==> src/rtl/cfeb_sync_seq.sv <==
// cfeb_sync_seq: walks the CFEB fiber links one at a time after a TTC resync
// (or an automatic lost-sync restart), requesting a realign on each enabled
// link and waiting for link_good together with an FC frame-marker strobe.
// Every wait is bounded by a timeout and a per-link retry budget.
//
// Ports:
//   clock, global_reset_n         40 MHz clock, async active-low reset
//   ttc_resync                    resync request, rising edge starts a sequence
//   auto_resync_en                allow lost-sync flags to restart from IDLE
//   cfebs_lostsync, cfebs_me1a_lostsync  sticky lost-sync flags (ME1b / ME1a)
//   cfeb_fiber_enable[MXCFEB]     per-link enable; disabled links are marked done
//   link_good[MXCFEB]             per-link receiver lock
//   fc_marker[MXCFEB]             per-link frame-marker strobe
//   realign_req[MXCFEB]           one-hot single-clock realign pulse
//   cfeb_sync_done[MXCFEB]        per-link alignment complete
//   sync_fail[MXCFEB]             sticky per-link failure (retries exhausted)
//   seq_busy                      sequence in progress
//   seq_state[3]                  current state code for readback
//   retry_cnt[2]                  attempts used on the current link
module cfeb_sync_seq #(
    parameter int unsigned MXCFEB  = 7,
    parameter int unsigned TMRBITS = 10,
    parameter int unsigned TIMEOUT = 600,
    parameter int unsigned MXRETRY = 3,
    parameter int unsigned SETTLE  = 8
) (
    input  logic              clock,
    input  logic              global_reset_n,
    input  logic              ttc_resync,
    input  logic              auto_resync_en,
    input  logic              cfebs_lostsync,
    input  logic              cfebs_me1a_lostsync,
    input  logic [MXCFEB-1:0] cfeb_fiber_enable,
    input  logic [MXCFEB-1:0] link_good,
    input  logic [MXCFEB-1:0] fc_marker,
    output logic [MXCFEB-1:0] realign_req,
    output logic [MXCFEB-1:0] cfeb_sync_done,
    output logic [MXCFEB-1:0] sync_fail,
    output logic              seq_busy,
    output logic [2:0]        seq_state,
    output logic [1:0]        retry_cnt
);

    localparam int unsigned IDXW = $clog2(MXCFEB + 1);
    localparam int unsigned RTYW = 2;

    // Elaboration-time sanity on the counter widths.
    if ((TIMEOUT >= (32'd1 << TMRBITS)) || (SETTLE >= (32'd1 << TMRBITS))) begin : g_tmr_chk
        $error("cfeb_sync_seq: TMRBITS too narrow for TIMEOUT/SETTLE");
    end
    if ((MXRETRY == 0) || (MXRETRY >= (32'd1 << RTYW))) begin : g_rty_chk
        $error("cfeb_sync_seq: MXRETRY must be 1..3");
    end
    if ((TIMEOUT == 0) || (SETTLE == 0)) begin : g_zero_chk
        $error("cfeb_sync_seq: TIMEOUT and SETTLE must be non-zero");
    end

    typedef enum logic [2:0] {
        ST_IDLE   = 3'd0,
        ST_START  = 3'd1,
        ST_SELECT = 3'd2,
        ST_REQ    = 3'd3,
        ST_SETTLE = 3'd4,
        ST_WAIT   = 3'd5,
        ST_DONE   = 3'd6
    } state_e;

    state_e               state_q, state_d;
    logic                 ttc_q, ttc_d;
    logic                 ran_q, ran_d;
    logic [IDXW-1:0]      idx_q, idx_d;
    logic [TMRBITS-1:0]   tmr_q, tmr_d;
    logic [RTYW-1:0]      retry_q, retry_d;
    logic [MXCFEB-1:0]    req_q, req_d;
    logic [MXCFEB-1:0]    done_q, done_d;
    logic [MXCFEB-1:0]    fail_q, fail_d;
    logic                 busy_q, busy_d;

    logic                 trig_ttc_c;
    logic                 trig_lost_c;
    logic                 hit_c;

    // Rising edge of the resync input; abort-and-restart from any state.
    assign trig_ttc_c  = ttc_resync & ~ttc_q;

    // Lost-sync restart only from IDLE after a finished sequence, never while busy,
    // since the monitor keeps lostsync high until every done bit is set.
    assign trig_lost_c = auto_resync_en & (cfebs_lostsync | cfebs_me1a_lostsync) &
                         ran_q & ~busy_q & (state_q == ST_IDLE);

    assign hit_c = link_good[idx_q] & fc_marker[idx_q];

    // Next-state and output computation.
    always_comb begin
        state_d = state_q;
        ttc_d   = ttc_resync;
        ran_d   = ran_q;
        idx_d   = idx_q;
        tmr_d   = tmr_q;
        retry_d = retry_q;
        done_d  = done_q;
        fail_d  = fail_q;

        if (trig_ttc_c || trig_lost_c) begin
            state_d = ST_START;
            ran_d   = 1'b0;
            idx_d   = '0;
            tmr_d   = '0;
            retry_d = '0;
            done_d  = '0;
            fail_d  = '0;
        end else begin
            case (state_q)
                ST_IDLE: begin
                    // A link that loses lock after alignment is no longer done.
                    done_d = done_q & link_good;
                end
                ST_START: begin
                    state_d = ST_SELECT;
                end
                ST_SELECT: begin
                    if (idx_q == IDXW'(MXCFEB)) begin
                        state_d = ST_DONE;
                    end else if (!cfeb_fiber_enable[idx_q]) begin
                        done_d[idx_q] = 1'b1;
                        idx_d         = idx_q + IDXW'(1);
                    end else begin
                        retry_d = '0;
                        state_d = ST_REQ;
                    end
                end
                ST_REQ: begin
                    tmr_d   = TMRBITS'(SETTLE);
                    state_d = ST_SETTLE;
                    if (retry_q != RTYW'(MXRETRY)) begin
                        retry_d = retry_q + RTYW'(1);
                    end
                end
                ST_SETTLE: begin
                    // Markers are ignored here while the receiver re-locks.
                    if (tmr_q <= TMRBITS'(1)) begin
                        tmr_d   = TMRBITS'(TIMEOUT);
                        state_d = ST_WAIT;
                    end else begin
                        tmr_d = tmr_q - TMRBITS'(1);
                    end
                end
                ST_WAIT: begin
                    // Success takes priority over an expiring timer.
                    if (hit_c) begin
                        done_d[idx_q] = 1'b1;
                        idx_d         = idx_q + IDXW'(1);
                        state_d       = ST_SELECT;
                    end else if (tmr_q <= TMRBITS'(1)) begin
                        if (retry_q < RTYW'(MXRETRY)) begin
                            state_d = ST_REQ;
                        end else begin
                            fail_d[idx_q] = 1'b1;
                            idx_d         = idx_q + IDXW'(1);
                            state_d       = ST_SELECT;
                        end
                    end else begin
                        tmr_d = tmr_q - TMRBITS'(1);
                    end
                end
                ST_DONE: begin
                    ran_d   = 1'b1;
                    state_d = ST_IDLE;
                end
                default: begin
                    state_d = ST_IDLE;
                end
            endcase
        end

        // Registered outputs follow the next state so they line up with seq_state.
        req_d  = (state_d == ST_REQ) ? (MXCFEB'(1) << idx_d) : '0;
        busy_d = (state_d != ST_IDLE) && (state_d != ST_DONE);
    end

    // State and output registers.
    always_ff @(posedge clock or negedge global_reset_n) begin
        if (!global_reset_n) begin
            state_q <= ST_IDLE;
            ttc_q   <= 1'b0;
            ran_q   <= 1'b0;
            idx_q   <= '0;
            tmr_q   <= '0;
            retry_q <= '0;
            req_q   <= '0;
            done_q  <= '0;
            fail_q  <= '0;
            busy_q  <= 1'b0;
        end else begin
            state_q <= state_d;
            ttc_q   <= ttc_d;
            ran_q   <= ran_d;
            idx_q   <= idx_d;
            tmr_q   <= tmr_d;
            retry_q <= retry_d;
            req_q   <= req_d;
            done_q  <= done_d;
            fail_q  <= fail_d;
            busy_q  <= busy_d;
        end
    end

    assign realign_req    = req_q;
    assign cfeb_sync_done = done_q;
    assign sync_fail      = fail_q;
    assign seq_busy       = busy_q;
    assign seq_state      = state_q;
    assign retry_cnt      = retry_q;

endmodule

==> config.mk <==
export PLATFORM = ihp-sg13g2
export DESIGN_NAME = cfeb_sync_seq
export DESIGN_NICKNAME = d
export VERILOG_FILES = /design/src/rtl/cfeb_sync_seq.sv
export SDC_FILE = /design/constraint.sdc
export NUM_CORES = 1
export LEC_CHECK = 0
export BUFFER_PORTS_ARGS = -buffer_cell sg13g2_buf_2
export CAP_MARGIN = 20
export CORE_UTILIZATION = 50
export CTS_CLUSTER_DIAMETER = 60
export DETAILED_ROUTE_END_ITERATION = 10
export GPL_ROUTABILITY_DRIVEN = 0
export HOLD_SLACK_MARGIN = 0.12
export PLACE_DENSITY = 0.74
export SYNTH_ARGS = -nofsm -noshare
export SYNTH_HDL_FRONTEND = slang
export SYNTH_SLANG_ARGS = --single-unit
export TNS_END_PERCENT = 5
==> constraint.sdc <==
create_clock -name clock -period 2.7 [get_ports clock]
set_input_delay 0.27 -clock clock [delete_from_list [all_inputs] [get_ports clock]]
set_output_delay 0.27 -clock clock [all_outputs]
set_load 0.02 [all_outputs]
==> results.py, run 1 <==
metrics = {
    "sta": {
        "relSlewSlack_pct": 85.0,
        "tightest_slew_ns": 0.376,
        "slew_violations": 0,
        "drv_fanout": 0,
        "setup_viol": 0,
        "rsz0062_at_grt": "no",
        "fin_worst_skew_ns": 0.00620,
        "period_share_pct": 70.8,
        "period_minus_slack_ns": 1.91,
        "hold_viol": 0,
        "fmax_mhz": 523,
        "final.setup.tns_ns": 0,
    },
    "cts": {
        "cts_max_level": 3,
        "cts_tree": "built",
        "clock-sinks": 42,
        "clkTransAtPathRegs_ns": 0.05,
        "cts.path.max_buffers": 2,
        "clock_latency_ns": 0.23,
        "cts_buffers": 9,
        "cts_root_buf": "buf_4",
        "cts_resized": 0,
    },
    "floorplanning": {
        "io_pins": 54,
        "fp.dieArea_sq_um": 16800,
        "initial_core_util_pct": 52.4,
        "die_w_microns": 130,
        "core_area_sq_um": 8530,
        "rows": 24,
        "fp.dieH_microns": 130,
        "tap_cells": 0,
    },
    "grt": {
        "grt_pass1_vias": 2406,
        "grt_max_degree": 9,
        "grt_pass1_wl_mm": 14.9,
        "track_usage_pct": 8.08,
        "gr-total-overflow": 0,
        "antenna_found_initial": 0,
    },
    "finish": {
        "area_growth_pct": 14.3,
        "drive_above_1_share_pct": 18.8,
        "fill_cells": 472,
        "seqCellArea_sq_um": 2060,
        "multi_input_area_sq_um": 2170,
        "utilization_pct": 59.9,
        "diodes": 0,
        "fin_nets": 380,
    },
    "run": {
        "cap_violations": 0,
    },
    "synth": {
        "yosysUniqueCellTypes": 30,
        "seq_area_frac_synth_pct": 46.0,
        "netlist.area_leader.share_pct": 46.0,
        "syn_area_per_cell_sq_um": 15.8,
        "ys_warn_count": 1,
        "netlist_area_sq_um": 4470,
        "synth_largest_area_cell": "dfrbpq_1",
        "synthesis.nets": 310,
        "ys.flop_type": "dfrbpq_1",
        "synth.area.top_cells": "dfrbpq_1, o21ai_1, mux2_1",
        "yosysMostFrequentCell": "dfrbpq_1",
        "syn_inst": 283,
        "synth_seq_cells": 42,
        "synth_commonest_cells": "dfrbpq_1, o21ai_1, a21oi_1",
    },
    "placed_design": {
        "hpwl_mm": 7.30,
        "io_buffers": 53,
    },
    "setup_path": {
        "startpoint": "idx_q[1]",
        "cp.buffers_inverters": 1,
        "worstPathArrival_ns": 1.99,
        "cpLargestDelayFamily": "compound AO/OA/AOI/OAI gates",
        "endpoint_kind": "register",
        "crit_path_max_incr_delay_ns": 0.35,
        "cpMostUsedCell": "o21ai_1",
        "start_kind": "register",
        "crit_chain": "buf_1 -> nor2b_1 -> mux2_1 -> a221oi_1 -> o21ai_1 -> o21ai_1 -> nand2_2 -> nor4_1",
        "r2r_start": "idx_q[1]",
        "cp_max_fo": 8,
        "path_class": "register to register",
        "cp.required_ns": 2.78,
        "slowest_stage": "a221oi_1",
    },
    "detailed_routing": {
        "vias": 2334,
        "drtIter0Drc": 141,
        "drt-total-wl_mm": 9.26,
        "ant_nets": 0,
        "vias_per_cell": 6.54,
        "remaining_drc_errors": 0,
        "wl_per_cell_microns": 25.9,
        "first_pass_iters": 4,
    },
    "outcome": {
        "status": "finished clean",
    },
    "hold_path": {
        "min_path_type": "input pin to register",
        "min_from": "link_good[3]",
    },
    "power_and_ir_drop": {
        "p_per_area_nw_per_um2": 405,
        "power_leakage_uw": 0.237,
        "peakVddDrop_v": 0.00317,
    },
}
==> worst paths after layout <==
check,to,slack (ns),cells past startpoint
worst min register to register,sync_fail[3],0.29,2
worst max-delay path,realign_req[5],0.79,8
min in group asynchronous,sync_fail[0],0.28,1
worst min-delay path,cfeb_sync_done[3],0.27,3
worst max register to register,realign_req[5],0.79,8
max in group asynchronous,seq_state[0],1.72,4
==> sequential cells by signal, indices dropped and copies added (netlist names) <==
name	count
seq_state	3
idx_q	3
ran_q	1
tmr_q	10
sync_fail	7
ttc_q	1
retry_cnt	2
realign_req	7
seq_busy	1
cfeb_sync_done	7
==> tightest hold or removal path, stage by stage <==
cell and delay (ns):
buf_2 0.07, o21ai_1 0.10, a21oi_1 0.03
==> routing by layer <==
layer / GRT usage, % / routed length (microns)
Metal2: 21.4 / 4860
Metal3: 12.0 / 4000
Metal5: 0 / 34
Metal4: 0 / 361
==> through the flow <==
step | hold slack (ns) | worst slack (ns) | std cells | cell area (sq um) | power (uW)
6_report | 0.273 | 0.788 | 357 | 5110 | 2070
5_1_grt | 0.253 | 0.546 | 357 | 5110 | 2200
4_1_cts | 0.121 | 0.805 | 356 | 5090 | 2080
3_5_place_dp | 0.277 | 0.805 | 341 | 4930 | 1800
3_3_place_gp | 0.272 | 0.909 | 341 | 4930 | 1790
2_1_floorplan | 0.262 | 1.13 | 283 | 4470 | 1610
==> area by class of cell <==
type / instances / share of cell area [%]
timing repair buffer: 72 / 12.3
inverter: 17 / 1.85
multi-input combinational: 211 / 42.4
sequential: 42 / 40.3
clock buffer: 9 / 2.56
clock inverter: 6 / 0.639
==> kinds of logic after synthesis <==
family	Yosys count	share of synthesized area (%)
simple gates	119	24.6
buf+inv	30	5.48
compound gates	77	17.4
mux	15	6.54
flops	42	46.0
==> report_power, final <==
part	internal, uW	total, uW	switching [uW]
registers	1000	1080	77.9
clock network	129	274	145
logic	271	716	445
==> placed cells by master, fill, tap and decap left out <==
cell type / count
buf_2: 53
dfrbpq_1: 42
o21ai_1: 32
a21oi_1: 25
nor2_1: 24
inv_1: 22
nand2_1: 20
buf_1: 18
mux2_1: 14
nor4_1: 12
nand3_1: 11
nor2b_1: 10
nor3_1: 10
a221oi_1: 9
and2_1: 9
buf_4: 9
a22oi_1: 6
a21o_1: 5
nand3b_1: 4
or4_1: 4
nand2b_1: 4
or3_1: 3
and3_1: 2
nand2_2: 2
or2_1: 2
mux4_1: 1
inv_2: 1
nand2b_2: 1
nor4_2: 1
dlygate4sd3_1: 1
==> repair_timing <==
action	4_1_cts	5_1_grt
hold buffers	0	1
setup buffers	0	0
hold endpoints to repair	0	1
Power figures use the tool's default switching activity.
==> run 2, diff against run 1 <==
--- a/config.mk
+++ b/config.mk
@@ -5,6 +5,7 @@
 export SDC_FILE = /design/constraint.sdc
 export NUM_CORES = 1
 export LEC_CHECK = 0
+export ABC_AREA = 1
 export BUFFER_PORTS_ARGS = -buffer_cell sg13g2_buf_2
 export CAP_MARGIN = 20
 export CORE_UTILIZATION = 50
==> constraint.sdc (replaced) <==
create_clock -name clock -period 1.9 [get_ports clock]
set_input_delay 0.19 -clock clock [delete_from_list [all_inputs] [get_ports clock]]
set_output_delay 0.19 -clock clock [all_outputs]
set_load 0.02 [all_outputs]
==> results.py, run 2 <==
metrics = {
    "setup_path": {
        "cp_max_fo": 8,
        "cpMostUsedCell": "nand2_1",
        "start_kind": "register",
        "crit_chain": "buf_2 -> nor3_1 -> nand2_1 -> nor2b_1 -> nand2_1 -> nand2_1 -> o21ai_1 -> o21ai_1 -> nand2_2 -> buf_1 -> nand2_1 -> o21ai_1",
        "cp.required_ns": 2.00,
        "endpoint_kind": "register",
        "worstPathArrival_ns": 1.84,
        "startpoint": "idx_q[0]",
        "r2r_start": "idx_q[0]",
        "crit_path_max_incr_delay_ns": 0.27,
        "slowest_stage": "dfrbpq_1",
        "path_class": "register to register",
        "cpLargestDelayFamily": "simple AND/OR/NAND/NOR gates",
        "cp.buffers_inverters": 2,
    },
    "power_and_ir_drop": {
        "peakVddDrop_v": 0.00616,
        "p_per_area_nw_per_um2": 589,
        "power_leakage_uw": 0.235,
    },
    "sta": {
        "drv_fanout": 0,
        "final.setup.tns_ns": 0,
        "relSlewSlack_pct": 87.0,
        "rsz0062_at_grt": "no",
        "period_share_pct": 91.2,
        "tightest_slew_ns": 0.325,
        "holdWs_ns": 0.165,
        "setup_viol": 0,
        "period_minus_slack_ns": 1.73,
        "slew_violations": 0,
        "fin_worst_skew_ns": 0.00579,
        "fmax_mhz": 577,
        "hold_viol": 0,
    },
    "grt": {
        "track_usage_pct": 7.38,
        "antenna_found_initial": 0,
        "grt_max_degree": 9,
        "gr-total-overflow": 0,
        "grt_pass1_wl_mm": 14.2,
        "grt_pass1_vias": 2311,
    },
    "cts": {
        "clkTransAtPathRegs_ns": 0.04,
        "cts_buffers": 9,
        "clock_latency_ns": 0.23,
        "cts_tree": "built",
        "cts.path.max_buffers": 2,
        "postCtsSetupBuffers": 0,
        "cts_max_level": 3,
        "clock-sinks": 42,
        "cts_root_buf": "buf_4",
    },
    "synth": {
        "synth_seq_cells": 42,
        "synth_commonest_cells": "nand2_1, dfrbpq_1, o21ai_1",
        "netlist.area_leader.share_pct": 44.8,
        "synth_largest_area_cell": "dfrbpq_1",
        "seq_area_frac_synth_pct": 44.8,
        "syn_area_per_cell_sq_um": 14.1,
        "synthesis.nets": 354,
        "ys.flop_type": "dfrbpq_1",
        "syn_inst": 327,
        "netlist_area_sq_um": 4600,
        "ys_warn_count": 1,
        "synth.area.top_cells": "dfrbpq_1, nand2_1, o21ai_1",
        "yosysMostFrequentCell": "nand2_1",
        "yosysUniqueCellTypes": 28,
    },
    "finish": {
        "utilization_pct": 60.4,
        "fin_nets": 428,
        "area_growth_pct": 13.8,
        "drive_above_1_share_pct": 23.7,
        "layout_common_cells": "nand2_1, buf_2, dfrbpq_1",
        "design_area_sq_um": 5230,
        "diodes": 0,
        "instances_no_fill": 405,
        "largest_register": "tmr_q",
        "largest_reg_flops": 10,
        "final_common_cell": "nand2_1",
    },
    "detailed_routing": {
        "vias": 2298,
        "first_pass_iters": 4,
        "drt-total-wl_mm": 9.06,
        "drtIter0Drc": 165,
        "vias_per_cell": 5.67,
        "ant_nets": 0,
        "wl_per_cell_microns": 22.4,
        "remaining_drc_errors": 0,
    },
    "floorplanning": {
        "die_w_microns": 131,
        "rows": 24,
        "core_area_sq_um": 8670,
        "io_pins": 54,
        "fp.dieH_microns": 131,
        "fp.dieArea_sq_um": 17100,
        "tap_cells": 0,
        "initial_core_util_pct": 53.1,
    },
    "placed_design": {
        "io_buffers": 53,
        "place_area_sq_um": 5050,
        "hpwl_mm": 7.20,
        "dp.cells": 389,
    },
    "run": {
        "cap_violations": 0,
    },
    "outcome": {
        "status": "finished clean",
    },
    "hold_path": {
        "min_path_type": "input pin to async pin",
    },
}
run 2: path summary, 6_finish.rpt:
check                               endpoint  slack, ns  cells past startpoint
hold / removal                  retry_cnt[1]       0.17                      1
setup reg to reg           cfeb_sync_done[4]       0.17                     12
setup / recovery           cfeb_sync_done[4]       0.17                     12
max in group asynchronous       sync_fail[4]       1.21                      3
min in group clock         cfeb_sync_done[2]       0.24                      4
hold reg to reg                 sync_fail[2]       0.29                      2
run 2: kinds of logic (layout without fill, tap and decap cells):
kind of cell	Yosys count	after routing	synth area share, %
AOI/OAI and AO/OA	61	61	12.9
DFF	42	42	44.8
buffers and inverters	43	121	8.01
xor gates and xnor gates	3	3	0.947
and+or+nand+nor	178	178	33.4
run 2: repair_timing:
action,4_1_cts,5_1_grt
hold buffers,1,0
resized for setup,0,2
hold endpoints to repair,1,0
endpoints found under the setup margin,0,4
run 2: per-stage QoR:
| step | setup slack, ns | power (uW) |
|---|---|---|
| finish | 0.167 | 3080 |
| global route | 0.0262 | 3280 |
| CTS | 0.148 | 3090 |
| detailed placement | 0.188 | 2690 |
| global placement | 0.252 | 2670 |
| floorplan | 0.598 | 2470 |
run 2: layout make-up:
cell class | instances | area [sq um]
Fill cell | 497 | 3430
Multi-Input combinational cell | 242 | 2170
Sequential cell | 42 | 2060
Timing Repair Buffer | 70 | 615
Inverter | 36 | 223
Clock buffer | 9 | 131
Clock inverter | 6 | 32.7
run 2: worst register-to-register path, stage by stage, from the launching register on:
cell and delay, ns:
dfrbpq_1 0.27, buf_2 0.15, nor3_1 0.24, nand2_1 0.09
nor2b_1 0.10, nand2_1 0.07, nand2_1 0.14, o21ai_1 0.08
o21ai_1 0.10, nand2_2 0.10, buf_1 0.17, nand2_1 0.08
o21ai_1 0.05
run 2: layer usage:
layer	share of wire, %	routed length [microns]	global-route usage [%]	vias up
Metal1	-	-	-	1249
Metal2	53	4820	19.2	1007
Metal3	45	4060	11.3	42
Metal4	2.0	178	0.0821	0
Metal5	0	0	0	-
run 2: where the power goes:
group,switching [uW],internal [uW]
logic,737,415
registers,119,1420
clock network,206,183
total,1060,2020
==> run 3, diff against run 2 <==
--- a/config.mk
+++ b/config.mk
@@ -13,7 +13,7 @@
 export DETAILED_ROUTE_END_ITERATION = 10
 export GPL_ROUTABILITY_DRIVEN = 0
 export HOLD_SLACK_MARGIN = 0.12
-export PLACE_DENSITY = 0.74
+export PLACE_DENSITY = 0.77
 export SYNTH_ARGS = -nofsm -noshare
 export SYNTH_HDL_FRONTEND = slang
 export SYNTH_SLANG_ARGS = --single-unit
==> constraint.sdc (replaced) <==
create_clock -name clock -period 1.5 [get_ports clock]
set_input_delay 0.15 -clock clock [delete_from_list [all_inputs] [get_ports clock]]
set_output_delay 0.15 -clock clock [all_outputs]
set_load 0.02 [all_outputs]
==> results.py, run 3 (synthesis gave the netlist of run 2 again) <==
metrics = {
    "setup_path": {
        "r2r_cells": 13,
        "r2r_setup_slack_ns": 0.01,
        "crit_path_max_incr_delay_ns": 0.21,
        "start_kind": "register",
        "cp.required_ns": 1.60,
        "worstPathArrival_ns": 1.59,
        "reg2reg_to": "realign_req[6]",
        "endpoint_kind": "register",
        "crit_chain": "buf_8 -> inv_8 -> nor3_2 -> buf_2 -> nand2_1 -> nor2b_1 -> nand2_2 -> nand2_2 -> and3_1 -> nor2b_2 -> nor2b_2 -> nand3_1 -> nor2_1",
        "r2r_start": "idx_q[2]",
        "cp.buffers_inverters": 3,
        "path_class": "register to register",
        "slowest_stage": "dfrbpq_2",
        "cp_max_fo": 4,
        "cpLargestDelayFamily": "simple AND/OR/NAND/NOR gates",
    },
    "sta": {
        "drv_fanout": 0,
        "rsz0062_at_grt": "yes",
        "period_minus_slack_ns": 1.49,
        "slew_violations": 0,
        "fin_worst_skew_ns": 0.00464,
        "period_share_pct": 99.2,
        "relSlewSlack_pct": 91.4,
        "setup_viol": 0,
        "hold_viol": 0,
        "fmax_mhz": 672,
        "holdWs_ns": 0.171,
        "tightest_slew_ns": 0.215,
    },
    "floorplanning": {
        "tap_cells": 0,
        "fp.dieH_microns": 131,
        "initial_core_util_pct": 53.1,
        "core_area_sq_um": 8670,
        "io_pins": 54,
        "die_w_microns": 131,
        "rows": 24,
        "fp.dieArea_sq_um": 17100,
    },
    "power_and_ir_drop": {
        "peakVddDrop_v": 0.00655,
        "power_leakage_uw": 0.213,
        "total_power_uw": 4210,
        "p_per_area_nw_per_um2": 742,
    },
    "finish": {
        "layout_common_cells": "nand2_1, buf_2, buf_1",
        "area_growth_pct": 23.4,
        "utilization_pct": 65.5,
        "fin_nets": 476,
        "largest_register": "tmr_q",
        "fill_cells": 466,
        "diodes": 0,
        "largest_reg_flops": 10,
        "final_common_cell": "nand2_1",
        "drive_above_1_share_pct": 27.4,
    },
    "cts": {
        "cts_max_level": 3,
        "clock_latency_ns": 0.23,
        "cts_tree": "built",
        "cts_buffers": 9,
        "cts_root_buf": "buf_4",
        "clock-sinks": 42,
        "cts.path.max_buffers": 2,
        "clkTransAtPathRegs_ns": 0.05,
    },
    "placed_design": {
        "io_buffers": 53,
        "hpwl_mm": 7.37,
    },
    "detailed_routing": {
        "remaining_drc_errors": 0,
        "ant_nets": 0,
        "vias": 2495,
        "vias_per_cell": 5.51,
        "wl_per_cell_microns": 21.0,
        "routedLengthmetal2_mm": 5.01,
        "metal4_length_microns": 353,
        "first_pass_iters": 4,
        "drtIter0Drc": 146,
        "drt-total-wl_mm": 9.50,
        "metal3_wirelength_mm": 4.14,
    },
    "grt": {
        "gr-total-overflow": 0,
        "grt_use_metal4_pct": 0.0547,
        "metal2_usage_pct": 19.3,
        "globalRoute.busiestLayer": "Metal2",
        "track_usage_pct": 7.58,
        "grt_pass1_wl_mm": 14.7,
        "grt_max_degree": 9,
        "grt_pass1_vias": 2449,
        "grt_use_metal3_pct": 11.9,
        "antenna_found_initial": 0,
    },
    "outcome": {
        "status": "finished clean",
    },
    "hold_path": {
        "min_path_type": "input pin to async pin",
    },
    "run": {
        "cap_violations": 0,
    },
}
[run 3: cell count changes in the layout (fill, tap and decap cells not counted), sizes merged]
cell,before,now
buf,78,126
[run 3: worst max path at each step]
stage	depth (start not counted)	slack, ns	to	startpoint
2_1_floorplan	11	0.20	cfeb_sync_done[5]	seq_state[2]
3_3_place_gp	13	-0.007	realign_req[5]	idx_q[2]
3_5_place_dp	13	-0.07	realign_req[6]	idx_q[2]
4_1_cts	13	0.004	realign_req[6]	idx_q[2]
5_1_grt	13	-0.12	realign_req[6]	idx_q[2]
6_report	13	0.01	realign_req[6]	idx_q[2]
[run 3: area by class of cell]
class / count / area [sq um] / share of cell area, %
Clock buffer: 9 / 131 / 2.30
Clock inverter: 6 / 32.7 / 0.576
Inverter: 36 / 227 / 4.00
Multi-Input combinational cell: 242 / 2220 / 39.0
Sequential cell: 42 / 2060 / 36.4
Timing Repair Buffer: 118 / 1010 / 17.7
[run 3: stage by stage]
step,worst slack [ns],std cells,setup TNS (ns),area [sq um]
after floorplan,0.198,327,0,4600
after global placement,-0.00736,420,-0.0121,5290
after detailed placement,-0.0688,420,-0.460,5290
after CTS,0.00420,437,0,5490
after global routing,-0.116,453,-1.53,5670
final,0.0116,453,0,5670
[run 3: where the power goes]
part           switching, uW  total, uW  internal (uW)
Combinational           1050       1770            718
Sequential               149       1950           1800
Clock                    260        492            232
[run 3: timing repair]
item / 4_1_cts / 5_1_grt
endpoints found under the hold margin: 1 / 0
gates resized for setup: 5 / 15
pin swaps: 2 / 9
hold buffers: 1 / 0
setup buffers: 1 / 16
endpoints found under the setup margin: 24 / 29
[run 3: per-layer routing]
metal | vias to the layer above | share of wire, %
Metal5 | - | 0
Metal4 | 0 | 3.7
Metal3 | 58 | 44
Metal2 | 1088 | 53
Metal1 | 1349 | -
